===== src/rtl/ni_flit_injector_pkg.sv =====
// Shared definitions for the network-interface flit injector and its credit logic.
package vr_ni_pkg;

  localparam int FLIT_DATA_WIDTH_DEF = 32;
  localparam int TYPE_W              = 2;

  localparam logic [1:0] FLIT_HEAD = 2'b01;
  localparam logic [1:0] FLIT_BODY = 2'b10;
  localparam logic [1:0] FLIT_TAIL = 2'b11;

  typedef enum logic [1:0] {
    ST_IDLE    = 2'd0,
    ST_HEAD    = 2'd1,
    ST_PAYLOAD = 2'd2
  } ni_state_e;

endpackage


===== src/rtl/ni_flit_injector_if.sv =====
// Local-source packet/payload handshakes plus the router-facing flit and credit signals.
interface ni_flit_injector_if
  import vr_ni_pkg::*;
#(
  parameter int FLIT_DATA_WIDTH = FLIT_DATA_WIDTH_DEF,
  parameter int MAX_CREDITS     = 4,
  parameter int DEST_BITS       = 3,
  parameter int LEN_BITS        = 4
);
  localparam int CNT_W = $clog2(MAX_CREDITS + 1);

  logic                       pkt_valid;
  logic                       pkt_ready;
  logic [DEST_BITS-1:0]       pkt_dest;
  logic [LEN_BITS-1:0]        pkt_len;
  logic                       pl_valid;
  logic                       pl_ready;
  logic [FLIT_DATA_WIDTH-3:0] pl_data;
  logic [FLIT_DATA_WIDTH-1:0] flit_out;
  logic                       flit_valid;
  logic                       credit_increment;
  logic [CNT_W-1:0]           credit_count;
  logic                       credit_err;

  modport master (
    output pkt_valid, pkt_dest, pkt_len, pl_valid, pl_data, credit_increment,
    input  pkt_ready, pl_ready, flit_out, flit_valid, credit_count, credit_err
  );

  modport slave (
    input  pkt_valid, pkt_dest, pkt_len, pl_valid, pl_data, credit_increment,
    output pkt_ready, pl_ready, flit_out, flit_valid, credit_count, credit_err
  );

endinterface


===== src/rtl/ni_flit_injector_credit_counter.sv =====
// Saturating credit counter for one downstream buffer; also usable by router output ports.
module credit_counter #(
  parameter  int MAX_CREDITS = 4,
  localparam int CNT_W       = $clog2(MAX_CREDITS + 1)
) (
  input  logic             clk,
  input  logic             reset,
  input  logic             dec,
  input  logic             inc,
  output logic [CNT_W-1:0] count,
  output logic             err
);

  localparam logic [CNT_W-1:0] MAX_C = CNT_W'(MAX_CREDITS);

  logic [CNT_W-1:0] count_q, count_d;
  logic             err_q, err_d;

  // Next credit value; an increment at full count is a protocol overflow and stays flagged.
  always_comb begin
    count_d = count_q;
    err_d   = err_q;
    case ({dec, inc})
      2'b10: begin
        if (count_q != {CNT_W{1'b0}}) count_d = count_q - CNT_W'(1);
        else                          count_d = count_q;
      end
      2'b01: begin
        if (count_q != MAX_C) count_d = count_q + CNT_W'(1);
        else                  err_d   = 1'b1;
      end
      default: count_d = count_q;
    endcase
  end

  // Credit and error state registers.
  always_ff @(posedge clk or negedge reset) begin
    if (!reset) begin
      count_q <= MAX_C;
      err_q   <= 1'b0;
    end else begin
      count_q <= count_d;
      err_q   <= err_d;
    end
  end

  assign count = count_q;
  assign err   = err_q;

endmodule


===== src/rtl/ni_flit_injector.sv =====
// Turns a header request plus a payload word stream into head/body/tail flits,
// gated by downstream credits.
module ni_flit_injector
  import vr_ni_pkg::*;
#(
  parameter int FLIT_DATA_WIDTH = FLIT_DATA_WIDTH_DEF,
  parameter int MAX_CREDITS     = 4,
  parameter int DEST_BITS       = 3,
  parameter int LEN_BITS        = 4
) (
  input  logic              clk,
  input  logic              reset,
  ni_flit_injector_if.slave bus
);

  localparam int CNT_W = $clog2(MAX_CREDITS + 1);
  localparam int PL_W  = FLIT_DATA_WIDTH - TYPE_W;
  localparam int PAD_W = PL_W - DEST_BITS - LEN_BITS;

  localparam logic [1:0] S_IDLE    = ST_IDLE;
  localparam logic [1:0] S_HEAD    = ST_HEAD;
  localparam logic [1:0] S_PAYLOAD = ST_PAYLOAD;

  logic [1:0]                 state_q, state_d;
  logic [DEST_BITS-1:0]       dest_q, dest_d;
  logic [LEN_BITS-1:0]        len_q, len_d;
  logic [LEN_BITS-1:0]        rem_q, rem_d;
  logic [FLIT_DATA_WIDTH-1:0] flit_q, flit_d;
  logic                       fvalid_q, fvalid_d;

  logic                       credit_ok_s;
  logic                       send_s;
  logic                       pl_hs_s;
  logic [CNT_W-1:0]           credit_count_s;
  logic [FLIT_DATA_WIDTH-1:0] head_flit_s;

  assign credit_ok_s = (credit_count_s != {CNT_W{1'b0}});
  assign pl_hs_s     = (state_q == S_PAYLOAD) && credit_ok_s && bus.pl_valid;
  assign send_s      = ((state_q == S_HEAD) && credit_ok_s) || pl_hs_s;
  assign head_flit_s = {FLIT_HEAD, dest_q, len_q, {PAD_W{1'b0}}};

  // Packet sequencing: accept header, emit head when a credit exists, then one flit per payload handshake.
  always_comb begin
    state_d  = state_q;
    dest_d   = dest_q;
    len_d    = len_q;
    rem_d    = rem_q;
    flit_d   = flit_q;
    fvalid_d = 1'b0;
    case (state_q)
      S_IDLE: begin
        if (bus.pkt_valid) begin
          dest_d = bus.pkt_dest;
          len_d  = bus.pkt_len;
          rem_d  = bus.pkt_len;
          // Zero-length headers are consumed without producing any traffic.
          if (bus.pkt_len != {LEN_BITS{1'b0}}) state_d = S_HEAD;
          else                                 state_d = S_IDLE;
        end else begin
          state_d = S_IDLE;
        end
      end
      S_HEAD: begin
        if (credit_ok_s) begin
          flit_d   = head_flit_s;
          fvalid_d = 1'b1;
          state_d  = S_PAYLOAD;
        end else begin
          state_d = S_HEAD;
        end
      end
      S_PAYLOAD: begin
        if (pl_hs_s) begin
          fvalid_d = 1'b1;
          rem_d    = rem_q - LEN_BITS'(1);
          if (rem_q == LEN_BITS'(1)) begin
            flit_d  = {FLIT_TAIL, bus.pl_data};
            state_d = S_IDLE;
          end else begin
            flit_d  = {FLIT_BODY, bus.pl_data};
            state_d = S_PAYLOAD;
          end
        end else begin
          state_d = S_PAYLOAD;
        end
      end
      default: state_d = S_IDLE;
    endcase
  end

  // Sequencer state and the registered flit output stage.
  always_ff @(posedge clk or negedge reset) begin
    if (!reset) begin
      state_q  <= S_IDLE;
      dest_q   <= {DEST_BITS{1'b0}};
      len_q    <= {LEN_BITS{1'b0}};
      rem_q    <= {LEN_BITS{1'b0}};
      flit_q   <= {FLIT_DATA_WIDTH{1'b0}};
      fvalid_q <= 1'b0;
    end else begin
      state_q  <= state_d;
      dest_q   <= dest_d;
      len_q    <= len_d;
      rem_q    <= rem_d;
      flit_q   <= flit_d;
      fvalid_q <= fvalid_d;
    end
  end

  credit_counter #(
    .MAX_CREDITS (MAX_CREDITS)
  ) u_credit_counter (
    .clk   (clk),
    .reset (reset),
    .dec   (send_s),
    .inc   (bus.credit_increment),
    .count (credit_count_s),
    .err   (bus.credit_err)
  );

  assign bus.pkt_ready    = (state_q == S_IDLE);
  assign bus.pl_ready     = (state_q == S_PAYLOAD) && credit_ok_s;
  assign bus.flit_out     = flit_q;
  assign bus.flit_valid   = fvalid_q;
  assign bus.credit_count = credit_count_s;

endmodule

===== src/flat_wrapper.sv =====
// flat-port wrapper written by rule: the top's interface ports become plain ports
module ni_flit_injector_flat import vr_ni_pkg::*;
#(
  parameter int FLIT_DATA_WIDTH = FLIT_DATA_WIDTH_DEF,
  parameter int MAX_CREDITS     = 4,
  parameter int DEST_BITS       = 3,
  parameter int LEN_BITS        = 4
)
  (clk, reset, bus_pkt_valid, bus_pkt_dest, bus_pkt_len, bus_pl_valid, bus_pl_data, bus_credit_increment, bus_pkt_ready, bus_pl_ready, bus_flit_out, bus_flit_valid, bus_credit_count, bus_credit_err);
  ni_flit_injector_if #(.FLIT_DATA_WIDTH(FLIT_DATA_WIDTH), .MAX_CREDITS(MAX_CREDITS), .DEST_BITS(DEST_BITS), .LEN_BITS(LEN_BITS)) bus_i ();
  input  logic clk;
  input  logic reset;
  input wire logic [$bits(bus_i.pkt_valid)-1:0] bus_pkt_valid;
  input wire logic [$bits(bus_i.pkt_dest)-1:0] bus_pkt_dest;
  input wire logic [$bits(bus_i.pkt_len)-1:0] bus_pkt_len;
  input wire logic [$bits(bus_i.pl_valid)-1:0] bus_pl_valid;
  input wire logic [$bits(bus_i.pl_data)-1:0] bus_pl_data;
  input wire logic [$bits(bus_i.credit_increment)-1:0] bus_credit_increment;
  output wire logic [$bits(bus_i.pkt_ready)-1:0] bus_pkt_ready;
  output wire logic [$bits(bus_i.pl_ready)-1:0] bus_pl_ready;
  output wire logic [$bits(bus_i.flit_out)-1:0] bus_flit_out;
  output wire logic [$bits(bus_i.flit_valid)-1:0] bus_flit_valid;
  output wire logic [$bits(bus_i.credit_count)-1:0] bus_credit_count;
  output wire logic [$bits(bus_i.credit_err)-1:0] bus_credit_err;
  assign bus_i.pkt_valid = bus_pkt_valid;
  assign bus_i.pkt_dest = bus_pkt_dest;
  assign bus_i.pkt_len = bus_pkt_len;
  assign bus_i.pl_valid = bus_pl_valid;
  assign bus_i.pl_data = bus_pl_data;
  assign bus_i.credit_increment = bus_credit_increment;
  assign bus_pkt_ready = bus_i.pkt_ready;
  assign bus_pl_ready = bus_i.pl_ready;
  assign bus_flit_out = bus_i.flit_out;
  assign bus_flit_valid = bus_i.flit_valid;
  assign bus_credit_count = bus_i.credit_count;
  assign bus_credit_err = bus_i.credit_err;
  ni_flit_injector #(.FLIT_DATA_WIDTH(FLIT_DATA_WIDTH), .MAX_CREDITS(MAX_CREDITS), .DEST_BITS(DEST_BITS), .LEN_BITS(LEN_BITS)) u_core (.clk(clk), .reset(reset), .bus(bus_i));
endmodule

===== config.mk =====
export PLATFORM = ihp-sg13g2
export DESIGN_NAME = ni_flit_injector_flat
export DESIGN_NICKNAME = d
export VERILOG_FILES = /design/src/rtl/ni_flit_injector_pkg.sv /design/src/rtl/ni_flit_injector_if.sv /design/src/rtl/ni_flit_injector_credit_counter.sv /design/src/rtl/ni_flit_injector.sv /design/src/flat_wrapper.sv
export SDC_FILE = /design/constraint.sdc
export NUM_CORES = 1
export LEC_CHECK = 0
export BUFFER_PORTS_ARGS = -buffer_cell sg13g2_buf_2
export CAP_MARGIN = 20
export CELL_PAD_IN_SITES_DETAIL_PLACEMENT = 1
export CELL_PAD_IN_SITES_GLOBAL_PLACEMENT = 2
export CORE_MARGIN = 20
export CORE_UTILIZATION = 37
export DETAILED_ROUTE_END_ITERATION = 6
export PLACE_DENSITY_LB_ADDON = 0.1
export SYNTH_ARGS = -nofsm -noshare
export SYNTH_HDL_FRONTEND = slang
export SYNTH_SLANG_ARGS = --single-unit
export TNS_END_PERCENT = 1

===== constraint.sdc =====
create_clock -name clk -period 1.8 [get_ports clk]
set_clock_uncertainty 0.1 [all_clocks]
set_input_delay 0.09 -clock clk [delete_from_list [all_inputs] [get_ports clk]]
set_output_delay 0.09 -clock clk [all_outputs]
set_load 0.1 [all_outputs]

# [Yosys cells after proc, flatten, opt, wreduce, memory -nomap -nowiden]
# Cells that the tools add are included.
[totals] inputBits=42 elab_cells=57 ff_bits=50 out_inout_bits=39
[classes] n_bitwise=1 addsub=3 n_reduce_logical=15 n_mux=19 eq_ne=11
[ops] op="2-to-1 mux 32 bit" n=2
[ops] op="case mux 32 bit (2 select lines)" n=1
[ops] op="2-to-1 mux 31 bit" n=1
[ops] op="AND reduction 3 bit" n=3
[ops] op="2-to-1 mux 4 bit" n=2
[ops] op="inequality test 2 bit (second input constant)" n=4
[ops] op="case mux 4 bit (2 select lines)" n=1
[ops] op="2-to-1 mux 2 bit" n=3
[ops] op="2-to-1 mux 3 bit" n=2
[ops] op="case mux 2 bit (3 select lines)" n=1
[ops] op="case mux 3 bit (2 select lines)" n=1
[ops] op="nonzero test 2 bit" n=3
[ops] op="equality test 2 x 1 -> 1 bit (second input constant)" n=2
[ops] op="equality test 2 bit (second input constant)" n=2
[ops] op="equality test 4 x 1 -> 1 bit (second input constant)" n=1
[ops] op="2-to-1 mux 1 bit" n=4
[ops] op="AND reduction 2 bit" n=2
[ops] op="nonzero test 4 bit" n=1
[ops] op="subtractor 4 x 1 -> 4 bit (second input constant)" n=1
[ops] op="adder 3 x 1 -> 3 bit (second input constant)" n=1
[ops] op="logical AND 1 bit" n=3
[ops] op="inequality test 3 bit (second input constant)" n=1
[ops] op="nonzero test 3 bit" n=1
[ops] op="subtractor 3 x 1 -> 3 bit (second input constant)" n=1
[ops] op="5 further kinds" n=5

# [Longest topological paths before layout]
# Gate-level depths: netlist of run 1.
[logic_depth] depth_word=7 mapped_depth=8 depth_no_buf=4

# [Cells and area by module]
# Synthesis of run 1 repeated with hierarchy kept, for this count alone.
[unflattened] cells_unflattened=233 hier_area_um2=4341.6
[modules_own_cells] mod="ni_flit_injector" n_inst=1 cells_per_inst=203 seq_area_each_um2=2253.5 area_each_um2=3851.8
[modules_own_cells] mod="credit_counter" n_inst=1 cells_per_inst=30 seq_area_each_um2=196.0 area_each_um2=489.9

# [Least setup slack after synthesis of run 1]
# No wires, ideal clock.
[synth_path] kind="register to register" startpoint="reg u_core.state_q[0]" endpoint="reg u_core.rem_q[2]" path_slack_ns=0.028 required_time_ns=1.582 stages_incl_launch_ff=6 path_buffers=1 period_less_slack_ns=1.772 t_arrival_ns=1.553 setup_time_ns=0.118 cell_sequence="dfrbpq_1 > buf_16 > nor2_1 > nand2_2 > a221oi_1 > mux2_1"
[synth_between] elab_cells_between_ends=9 classes_between="eq/ne: 3; mux: 1; reduce/logical: 5"
[synth_rtl] element="from (decl)" line_no="ni_flit_injector.sv:24" rtl="logic [1:0] state_q, state_d;"
[synth_rtl] element="from (signal assigned)" line_no="ni_flit_injector.sv:101" rtl="state_q <= state_d;"
[synth_rtl] element="logical NOT 2 bit (*)"
[synth_rtl] element="named net bus_pkt_ready" line_no="flat_wrapper.sv:19" rtl="output wire logic [$bits(bus_i.pkt_ready)-1:0] bus_pkt_ready;"
[synth_rtl] element="inequality test 2 bit (no line) or nonzero test 2 bit (tied branches)"
[synth_rtl] element="AND reduction 3 bit (no line)"
[synth_rtl] element="to (signal assigned)" line_no="ni_flit_injector.sv:97" rtl="rem_q <= {LEN_BITS{1'b0}};"
[synth_rtl] element="to (signal assigned)" line_no="ni_flit_injector.sv:104" rtl="rem_q <= rem_d;"
[synth_rtl] element="to (decl)" line_no="ni_flit_injector.sv:27" rtl="logic [LEN_BITS-1:0] rem_q, rem_d;"
# The timed path passes the listed nets; every way through them passes the cells marked *.
# A chain may end at the register's enable or synchronous reset.

# [Final worst setup path of run 1]
[layout_path] startpoint="reg u_core.state_q[1]" endpoint="reg u_core.flit_q[30], in the netlist u_core.bus.flit_out[30]"
[layout_between] elab_chain_cells=5 elab_cells_between_ends=9 classes_between="eq/ne: 4; mux: 1; reduce/logical: 4"
[layout_lines] element="equality test 2 bit" line_no="ni_flit_injector.sv:38, ni_flit_injector.sv:50"
[layout_lines] element="logical AND 1 bit (2 in a row)" line_no="ni_flit_injector.sv:38" rtl="assign pl_hs_s = (state_q == S_PAYLOAD) && credit_ok_s && bus.pl_valid;"
[layout_lines] element="inequality test 2 x 1 -> 1 bit (no line)"
[layout_lines] element="AND reduction 3 bit (no line)"
[layout_lines] element="to (signal assigned)" line_no="ni_flit_injector.sv:98" rtl="flit_q <= {FLIT_DATA_WIDTH{1'b0}};"
[layout_lines] element="to (signal assigned)" line_no="ni_flit_injector.sv:105" rtl="flit_q <= flit_d;"
[layout_lines] element="to (decl)" line_no="ni_flit_injector.sv:28" rtl="logic [FLIT_DATA_WIDTH-1:0] flit_q, flit_d;"
# Several ways; a longest one is shown, not always the timed one.

==> results.json, run 1 <==
{
  "number_of_placement_rows": 28,
  "timing.hold.worst.start": "bus_pl_data[26]",
  "cts_inserted_buffers": 9,
  "yosys.cell_types.count": 30,
  "maxClockFrequency_ghz": 0.699,
  "clk_pin_slew_ps": 50,
  "worst-r2r-cell-count": 5,
  "detailedRoute.firstIterationViolations": 45,
  "mapped_avg_cell_area_um2": 18.9,
  "crit_path_start_kind": "flop",
  "required_ps": 1810,
  "outcome": "completed",
  "routabilityCongestion": 0.493,
  "critical_path.reg2reg.endpoint": "u_core.bus.flit_out[30]$_DFFE_PN0P_",
  "detail_route.vias_per_cell": 5.45,
  "ctsLongestPathBuffers": 2,
  "postCtsSetupBuffers": 0,
  "chipHeight_um": 150,
  "gr-usage-all-layers_pct": 6.00,
  "r2r_slack_ps": 370,
  "grt_start_max_net_pins": 9,
  "final_core_utilization_pct": 50.1,
  "global_route_wire_length_before_repair_um": 15000,
  "taps": 0,
  "cp.arrival_ps": 1440,
  "power.ir.vdd_worst_mv": 11.3,
  "min-delay-path-class": "in2reg",
  "crit-reg2reg-launch": "u_core.state_q[1]$_DFF_PN0_",
  "crit_path_frequent_cell": "buf_1",
  "worstPathCellList": "nand3b_1 > a22oi_1 > buf_1 > buf_1 > a21oi_1",
  "route.detailed.wl_per_inst_um": 26.3,
  "via_count": 2053,
  "drt-pass1-iter-count": 4,
  "timing.setup.tns_ps": 0,
  "num_antenna_cells": 0,
  "via_count_of_the_first_global_routing_pass": 2325,
  "cts_root_buf": "buf_4",
  "max-slew-margin-rel_pct": 86.7,
  "fanout_violations": 0,
  "synth_seq_cells": 50,
  "timing.final.crit_share_pct": 79.5,
  "route.final.wire_length_um": 9930,
  "die_area_um2": 22600,
  "final_layout_size_suffix_gt1_share_pct": 32.1,
  "dp_hpwl_um": 7620,
  "crit_path_max_incr_delay_ps": 320,
  "post-route-drc-count": 0,
  "floorplan.initialDensity_pct": 38.8,
  "clk-insertion-delay-late_ps": 240,
  "crit_path_start": "u_core.state_q[1]$_DFF_PN0_",
  "criticalPathCategory": "reg2reg",
  "cts-resized-gates": 0,
  "boundaryPins": 81,
  "timing_worst_slew_pin_value_ps": 334,
  "syn-cell-area_um2": 4520,
  "globalRouteOverflowTotal": 0,
  "final_antenna_net_count": 0,
  "endpoint_of_the_worst_hold_timing_path": "u_core.bus.flit_out[26]$_DFFE_PN0P_",
  "dieWidth_um": 150,
  "top_layer": "Metal4",
  "syn-num-nets": 281,
  "synthCells": 239,
  "numPortBuffers": 80,
  "cts_tree": "built",
  "synth.yosys.seq_area_share_pct": 54.2,
  "crit_slowest_cell": "a22oi_1",
  "timing.hold.worst_path_depth": 3,
  "core_um2": 11600,
  "areaGrowthSynthToFinish_pct": 29.1,
  "metal2_length_um": 5270,
  "path_max_fanout": 8,
  "cts_sinks": 50,
  "hold_buffers": 32,
  "num-nets-final": 415,
  "pwr_density_cell_nw_per_um2": 997,
  "cts_max_level": 3,
  "finalWorstPathRequiredPeriod_ps": 1430,
  "sum_of_metal4_wire_segment_lengths_after_detailed_routing_um": 28,
  "rsz_0062_raised_after_global_routing": "false",
  "final-max-slew-violation-count": 0,
  "antenna_found_initial": 0,
  "total_leakage_power_nw": 373,
  "yosys_warnings": 1,
  "setup_viol": 0,
  "worst_setup_path_end_kind": "flop",
  "drv.max_cap_violation_count": 0,
  "final-hold-violation-count": 0,
  "wl_metal3_um": 4640
}
## cell families after synthesis
group	after synthesis	share of synthesized area, %
AOI/OAI and AO/OA	57	12.5
xor gates and xnor gates	1	0.321
buffers and inverters	43	9.96
DFF	50	54.2
muxes	22	8.96
and+or+nand+nor	66	14.0
## Yosys cell counts (all sizes together)
cell,number,share of area [%]
a21o,4,1.1
buf,13,6.3
a221oi,4,1.3
nor2b,2,0.56
xnor2,1,0.32
dfrbpq,50,54
and3,2,0.56
nor4,2,0.48
and2,1,0.20
nand2b,7,1.5
nand4,1,0.24
nand3b,1,0.28
nor3,3,0.60
a21oi,12,2.5
a22oi,3,0.72
nand3,3,0.60
mux2,22,9.0
inv,30,3.6
o21ai,34,6.8
nor2,13,2.1
and4,1,0.36
nand2,30,6.5
## area by class of cell
cell class / count / area [um^2]
fillers: 761 / 5800
flip-flops and latches: 50 / 2450
multi-input cells: 146 / 1620
repair buffers: 136 / 1440
inverters: 30 / 163
clock buffers: 9 / 131
clock inverters: 6 / 32.7
## stage by stage
step / total power [W] / area (um^2) / hold slack (ps) / std cells / setup slack, ps
after floorplan: 0.00490 / 4520 / 78.7 / 239 / 28.4
after global placement: 0.00534 / 5140 / 149 / 329 / 495
after detailed placement: 0.00538 / 5150 / 152 / 330 / 337
after CTS: 0.00588 / 5830 / 22.4 / 377 / 311
after global routing: 0.00610 / 5830 / 12.5 / 377 / 209
final: 0.00582 / 5830 / 35.9 / 377 / 369
## critical path, delay by kind of cell (launching register included)
kind	cells	cell delay, ps
DFF	1	260
buffers and inverters	2	360
AOI/OAI and AO/OA	2	420
and+or+nand+nor	1	170
## worst max-delay path by stage
stage / slack, ps / endpoint / cells past startpoint
floorplan: 30 / u_core.rem_q[2]$_DFFE_PN0P_ / 5
global placement: 490 / u_core.bus.flit_out[23]$_DFFE_PN0P_ / 5
detailed placement: 340 / u_core.bus.flit_out[30]$_DFFE_PN0P_ / 5
finish: 370 / u_core.bus.flit_out[30]$_DFFE_PN0P_ / 5
global route: 210 / u_core.bus.flit_out[30]$_DFFE_PN0P_ / 5
CTS: 310 / u_core.bus.flit_out[30]$_DFFE_PN0P_ / 5
## power by group
group / switching (W) / total (W) / internal [W]
logic: 0.00214 / 0.00295 / 0.000811
clock network: 0.000255 / 0.000450 / 0.000195
registers: 0.000193 / 0.00241 / 0.00222
total: 0.00259 / 0.00582 / 0.00323
## sequential cells by signal, summed over array words and instances (netlist names)
| name | count |
|---|---|
| u_core.bus.flit_out | 32 |
| u_core.state_q | 2 |
| u_core.len_q | 4 |
| u_core.dest_q | 3 |
| u_core.u_credit_counter.err | 1 |
| u_core.rem_q | 4 |
| u_core.bus.flit_valid | 1 |
| u_core.u_credit_counter.count | 3 |
## layer usage
layer   global-route usage [%]  vias up
Metal3                    9.98       10
Metal1                       -     1111
Metal4                       0        0
Metal5                       0        -
Metal2                    14.5      932
## cells in the final DEF (no fill, tap or decap)
cell type	instances
nor3_1	3
nor2_1	13
nand2_1	9
a22oi_1	3
a21oi_2	1
nor2b_2	2
buf_2	81
o21ai_1	34
and3_1	2
mux2_1	19
and2_1	1
a21oi_1	11
a221oi_1	4
nand2b_2	1
inv_1	36
xnor2_1	1
nand3_1	3
nor4_1	2
a21o_1	4
nand4_1	1
dfrbpq_1	50
buf_1	21
nand2_2	21
mux2_2	3
and4_2	1
nand2b_1	6
buf_4	11
dlygate4sd3_1	32
nand3b_1	1
(Power assumes the default switching activity.)
==> run 2: changes to the inputs <==
--- a/config.mk
+++ b/config.mk
@@ -10,7 +10,7 @@
 export CELL_PAD_IN_SITES_DETAIL_PLACEMENT = 1
 export CELL_PAD_IN_SITES_GLOBAL_PLACEMENT = 2
 export CORE_MARGIN = 20
-export CORE_UTILIZATION = 37
+export CORE_UTILIZATION = 34
 export DETAILED_ROUTE_END_ITERATION = 6
 export PLACE_DENSITY_LB_ADDON = 0.1
 export SYNTH_ARGS = -nofsm -noshare
==> constraint.sdc (replaced) <==
create_clock -name clk -period 1.4 [get_ports clk]
set_clock_uncertainty 0.1 [all_clocks]
set_input_delay 0.07 -clock clk [delete_from_list [all_inputs] [get_ports clk]]
set_output_delay 0.07 -clock clk [all_outputs]
set_load 0.1 [all_outputs]
==> run 2 against run 1 <==
Final area is 1.3% higher. Non-clock buffer count rose by 7. Largest cell class unchanged. Via count grew 0.49%.
==> results.json, run 2 (same netlist as run 1, synthesis figures left out) <==
{
  "worst-r2r-cell-count": 4,
  "global_route_wire_length_before_repair_um": 15300,
  "grtUsagemetal3_pct": 9.42,
  "cells_after_dpl": 337,
  "max-slew-margin-rel_pct": 90.7,
  "drt-pass1-iter-count": 6,
  "endpoint_of_the_worst_hold_timing_path": "u_core.state_q[1]$_DFF_PN0_",
  "detail_route.vias_per_cell": 5.37,
  "criticalPathCategory": "reg2reg",
  "core_um2": 12600,
  "r2r_slack_ps": 120,
  "via_count_of_the_first_global_routing_pass": 2330,
  "worst_setup_path_end_kind": "flop",
  "cts_root_buf": "buf_4",
  "largest_reg_flops": 32,
  "dpl_worst_slack_ps": 111,
  "hold_slack_ps": 13.4,
  "boundaryPins": 81,
  "mostFrequentLayoutCell": "buf_2",
  "finalWorstPathRequiredPeriod_ps": 1280,
  "timing.hold.worst_path_depth": 4,
  "cts_max_level": 3,
  "drv.max_cap_violation_count": 0,
  "critical_path.reg2reg.endpoint": "u_core.bus.flit_out[23]$_DFFE_PN0P_",
  "global_route.usage.metal4_pct": 0,
  "grt_start_max_net_pins": 9,
  "place_area_um2": 5220,
  "floorplan.initialDensity_pct": 35.9,
  "die_area_um2": 24100,
  "crit_path_start_kind": "flop",
  "mostFrequentLayoutCells": "84 x buf_2, 50 x dfrbpq_1, 36 x inv_1, 34 x o21ai_1, 32 x dlygate4sd3_1",
  "globalRouteOverflowTotal": 0,
  "crit-reg2reg-launch": "u_core.state_q[1]$_DFF_PN0_",
  "num_antenna_cells": 0,
  "numPortBuffers": 80,
  "timing.hold.worst.start": "bus_pl_valid",
  "layout.cells.non_filler": 384,
  "ctsLongestPathBuffers": 2,
  "timing_worst_slew_pin_value_ps": 233,
  "routabilityCongestion": 0.502,
  "num-nets-final": 422,
  "final-hold-violation-count": 0,
  "final_layout_size_suffix_gt1_share_pct": 32.8,
  "clk-insertion-delay-late_ps": 230,
  "cts_sinks": 50,
  "taps": 0,
  "areaGrowthSynthToFinish_pct": 30.8,
  "post_layout_worst_setup_margin_ps": 116,
  "outcome": "completed",
  "total_power_w": 0.00755,
  "post-route-drc-count": 0,
  "via_count": 2063,
  "route.final.wire_length_um": 10200,
  "number_of_placement_rows": 29,
  "cts_inserted_buffers": 9,
  "metal2_usage_pct": 13.9,
  "gr-usage-all-layers_pct": 5.71,
  "detailedRoute.firstIterationViolations": 79,
  "cts_tree": "built",
  "final-max-slew-violation-count": 0,
  "path_max_fanout": 8,
  "clk_pin_slew_ps": 50,
  "maxClockFrequency_ghz": 0.779,
  "post-route-cell-area_um2": 5910,
  "antenna_found_initial": 0,
  "final_antenna_net_count": 0,
  "route.detailed.wl_per_inst_um": 26.5,
  "required_ps": 1410,
  "total_leakage_power_nw": 425,
  "fanout_violations": 0,
  "setup_viol": 0,
  "timing.final.crit_share_pct": 91.7,
  "postCtsSetupBuffers": 0,
  "global_route.peak_usage_layer": "Metal2",
  "rsz_0062_raised_after_global_routing": "false",
  "pwr_density_cell_nw_per_um2": 1280,
  "cp.arrival_ps": 1300,
  "power.ir.vdd_worst_mv": 9.38,
  "min-delay-path-class": "in2reg",
  "dieWidth_um": 155,
  "chipHeight_um": 155,
  "dp_hpwl_um": 7830
}
[run 2: cell types whose count changed in the layout (fill, tap and decap cells not counted)]
cell,delta
buf_2,+3
nor2_1,-1
buf_1,+3
buf_8,+1
nor2_2,+1
[run 2: area by class of cell]
cell class	instances	area, um^2
Multi-Input combinational cell	146	1620
Clock inverter	6	32.7
Clock buffer	9	131
Inverter	30	163
Timing Repair Buffer	143	1510
Sequential cell	50	2450
Fill cell	859	6670
[run 2: per-layer routing]
metal / up-vias / wire length [um]
Metal4: 0 / 69
Metal3: 11 / 4810
Metal2: 928 / 5280
Metal1: 1124 / -
Metal5: - / 0
[run 2: worst max-delay path by stage]
stage,from,slack (ps),endpoint,cells after the start
2_1_floorplan,u_core.u_credit_counter.count[0]$_DFFE_PN0P_,-180,bus_pl_ready,4
3_3_place_gp,u_core.state_q[1]$_DFF_PN0_,170,u_core.rem_q[2]$_DFFE_PN0P_,5
3_5_place_dp,u_core.state_q[1]$_DFF_PN0_,110,u_core.bus.flit_out[23]$_DFFE_PN0P_,4
4_1_cts,u_core.u_credit_counter.count[0]$_DFFE_PN0P_,80,bus_pl_ready,5
5_1_grt,u_core.state_q[1]$_DFF_PN0_,20,u_core.bus.flit_out[20]$_DFFE_PN0P_,5
6_report,u_core.state_q[1]$_DFF_PN0_,120,u_core.bus.flit_out[23]$_DFFE_PN0P_,4
[run 2: metrics by stage]
stage	utilization [%]	TNS [ps]
after floorplan	-	-698
after global placement	41.5	0
after detailed placement	41.5	0
after CTS	46.9	0
after global routing	47.0	0
final	47.0	0
[run 2: report_power, final]
group	switching [W]	internal, W	total [W]
logic	0.00277	0.00110	0.00386
registers	0.000252	0.00286	0.00311
clock network	0.000324	0.000250	0.000575
[run 2: critical path: stages (launching register included)]
cell and delay, ps:
dfrbpq_1 270, nand3b_1 180, a22oi_1 240, buf_4 190, mux2_2 180
[run 2: what timing repair did]
| action | 4_1_cts | 5_1_grt |
|---|---|---|
| endpoints found under the setup margin | 0 | 1 |
| hold endpoints to repair | 34 | 0 |
| gates resized for setup | 0 | 1 |
| hold buffers | 32 | 0 |
==> run 3: changes to the inputs <==
--- a/config.mk
+++ b/config.mk
@@ -12,6 +12,7 @@
 export CORE_MARGIN = 20
 export CORE_UTILIZATION = 34
 export DETAILED_ROUTE_END_ITERATION = 6
+export HOLD_SLACK_MARGIN = 0.12
 export PLACE_DENSITY_LB_ADDON = 0.1
 export SYNTH_ARGS = -nofsm -noshare
 export SYNTH_HDL_FRONTEND = slang
==> run 3 against run 2 <==
Combinational power about the same. Sequential power about the same. Via count increased by 1.4%. First-iteration DRC count decreased by 5.1%. Sequential share of layout area decreased by 1.0 points. Global-route usage increased by 0.087 points. Sequential cell count unchanged. Power increased by 0.16%. Final area increased by 2.5%.
==> results.json, run 3 (same netlist as run 1, synthesis figures left out) <==
{
  "post_layout_worst_setup_margin_ps": 111,
  "setup_viol": 0,
  "total_power_w": 0.00756,
  "post-route-drc-count": 0,
  "fillers": 847,
  "floorplan.initialDensity_pct": 35.9,
  "cts_sinks": 50,
  "via_count": 2091,
  "worst-r2r-cell-count": 5,
  "rsz_0062_raised_after_global_routing": "false",
  "cts_root_buf": "buf_4",
  "cts_max_level": 3,
  "number_of_placement_rows": 29,
  "routabilityCongestion": 0.502,
  "final_antenna_net_count": 0,
  "hold_slack_ps": 191,
  "sum_of_metal4_wire_segment_lengths_after_detailed_routing_um": 63,
  "worst_setup_path_end_kind": "flop",
  "total_leakage_power_nw": 420,
  "path_max_fanout": 8,
  "num_antenna_cells": 0,
  "drv.max_cap_violation_count": 0,
  "taps": 0,
  "fanout_violations": 0,
  "finalWorstPathRequiredPeriod_ps": 1290,
  "timing.final.crit_share_pct": 92.1,
  "mostFrequentLayoutCells": "84 x buf_2, 50 x dfrbpq_1, 41 x dlygate4sd3_1, 36 x inv_1, 34 x o21ai_1",
  "areaGrowthSynthToFinish_pct": 34.1,
  "route.detailed.wl_per_inst_um": 26.2,
  "ctsLongestPathBuffers": 2,
  "boundaryPins": 81,
  "crit_path_start_kind": "flop",
  "numPortBuffers": 80,
  "clk_pin_slew_ps": 50,
  "via_count_of_the_first_global_routing_pass": 2368,
  "place_area_um2": 5220,
  "gr-usage-all-layers_pct": 5.79,
  "final_layout_size_suffix_gt1_share_pct": 32.1,
  "r2r_slack_ps": 110,
  "post-route-cell-area_um2": 6050,
  "pwr_density_cell_nw_per_um2": 1250,
  "chipHeight_um": 155,
  "cts_inserted_buffers": 9,
  "route.final.wire_length_um": 10300,
  "wl_metal3_um": 4790,
  "final-max-slew-violation-count": 0,
  "endpoint": "u_core.rem_q[2]$_DFFE_PN0P_",
  "crit_path_start": "u_core.state_q[1]$_DFF_PN0_",
  "dieWidth_um": 155,
  "critical_path.reg2reg.endpoint": "u_core.rem_q[2]$_DFFE_PN0P_",
  "globalRouteOverflowTotal": 0,
  "outcome": "completed",
  "cp.arrival_ps": 1300,
  "clk-insertion-delay-late_ps": 230,
  "antenna_found_initial": 0,
  "cts_tree": "built",
  "maxClockFrequency_ghz": 0.776,
  "detailedRoute.firstIterationViolations": 75,
  "mostFrequentLayoutCell": "buf_2",
  "crit-reg2reg-launch": "u_core.state_q[1]$_DFF_PN0_",
  "grt_start_max_net_pins": 9,
  "min-delay-path-class": "reg2reg",
  "dp_hpwl_um": 7830,
  "num-nets-final": 431,
  "global_route_wire_length_before_repair_um": 15500,
  "required_ps": 1420,
  "criticalPathCategory": "reg2reg",
  "final-hold-violation-count": 0,
  "drt-pass1-iter-count": 6,
  "dpl_worst_slack_ps": 111,
  "max-slew-margin-rel_pct": 90.7,
  "power.ir.vdd_worst_mv": 9.38,
  "largest_reg_flops": 32,
  "metal2_length_um": 5430,
  "multi_input_area_um2": 1620,
  "timing_worst_slew_pin_value_ps": 233,
  "sequential_area_um2": 2450,
  "detail_route.vias_per_cell": 5.32,
  "die_area_um2": 24100,
  "core_um2": 12600
}
run 3: cell types whose count changed in the layout (fill, tap and decap cells not counted):
cell           change
dlygate4sd3_1      +9
run 3: repair_timing:
action / in CTS / in global routing
gates resized for setup: 0 / 1
hold buffers: 41 / 0
setup buffers: 0 / 0
endpoints found under the setup margin: 0 / 1
endpoints found under the hold margin: 50 / 0
run 3: worst min path at each step:
stage | start | endpoint | slack [ps] | cells past startpoint
after global placement | bus_pl_data[21] | u_core.bus.flit_out[21]$_DFFE_PN0P_ | 130 | 3
after CTS | u_core.len_q[0]$_DFFE_PN0P_ | u_core.len_q[0]$_DFFE_PN0P_ | 190 | 2
after floorplan | bus_pl_data[0] | u_core.bus.flit_out[0]$_DFFE_PN0P_ | 60 | 2
final | u_core.len_q[0]$_DFFE_PN0P_ | u_core.len_q[0]$_DFFE_PN0P_ | 190 | 2
after detailed placement | bus_pl_data[10] | u_core.bus.flit_out[10]$_DFFE_PN0P_ | 130 | 3
after global routing | u_core.u_credit_counter.err$_DFFE_PN0P_ | u_core.u_credit_counter.err$_DFFE_PN0P_ | 200 | 1
run 3: area by class of cell:
type | instances | area share (%)
sequential | 50 | 40.5
timing repair buffer | 152 | 27.4
multi-input combinational | 146 | 26.8
inverter | 30 | 2.70
clock buffer | 9 | 2.16
clock inverter | 6 | 0.539
run 3: metrics by stage:
| stage | setup TNS, ps | instances | utilization [%] |
|---|---|---|---|
| final | 0 | 393 | 48.1 |
| after global routing | 0 | 393 | 48.1 |
| after CTS | 0 | 393 | 48.1 |
| after detailed placement | 0 | 337 | 41.5 |
| after global placement | 0 | 337 | 41.5 |
| after floorplan | -698 | 239 | - |
run 3: per-layer routing:
layer	up-vias	part of all wire, %	global-route usage [%]
Metal1	1141	-	-
Metal2	938	53	14.3
Metal3	12	47	9.43
Metal4	0	0.61	0
Metal5	-	0	0
run 3: power breakdown:
part	total (W)	internal (W)	switching (W)
clock network	0.000572	0.000250	0.000322
registers	0.00311	0.00286	0.000251
logic	0.00388	0.00111	0.00277
total	0.00756	0.00422	0.00334
run 3: critical path, cell delays in order, from the launching register on:
cell,delay (ps)
dfrbpq_1,270
nand3b_1,180
buf_1,170
a21o_1,180
a221oi_1,140
mux2_1,120
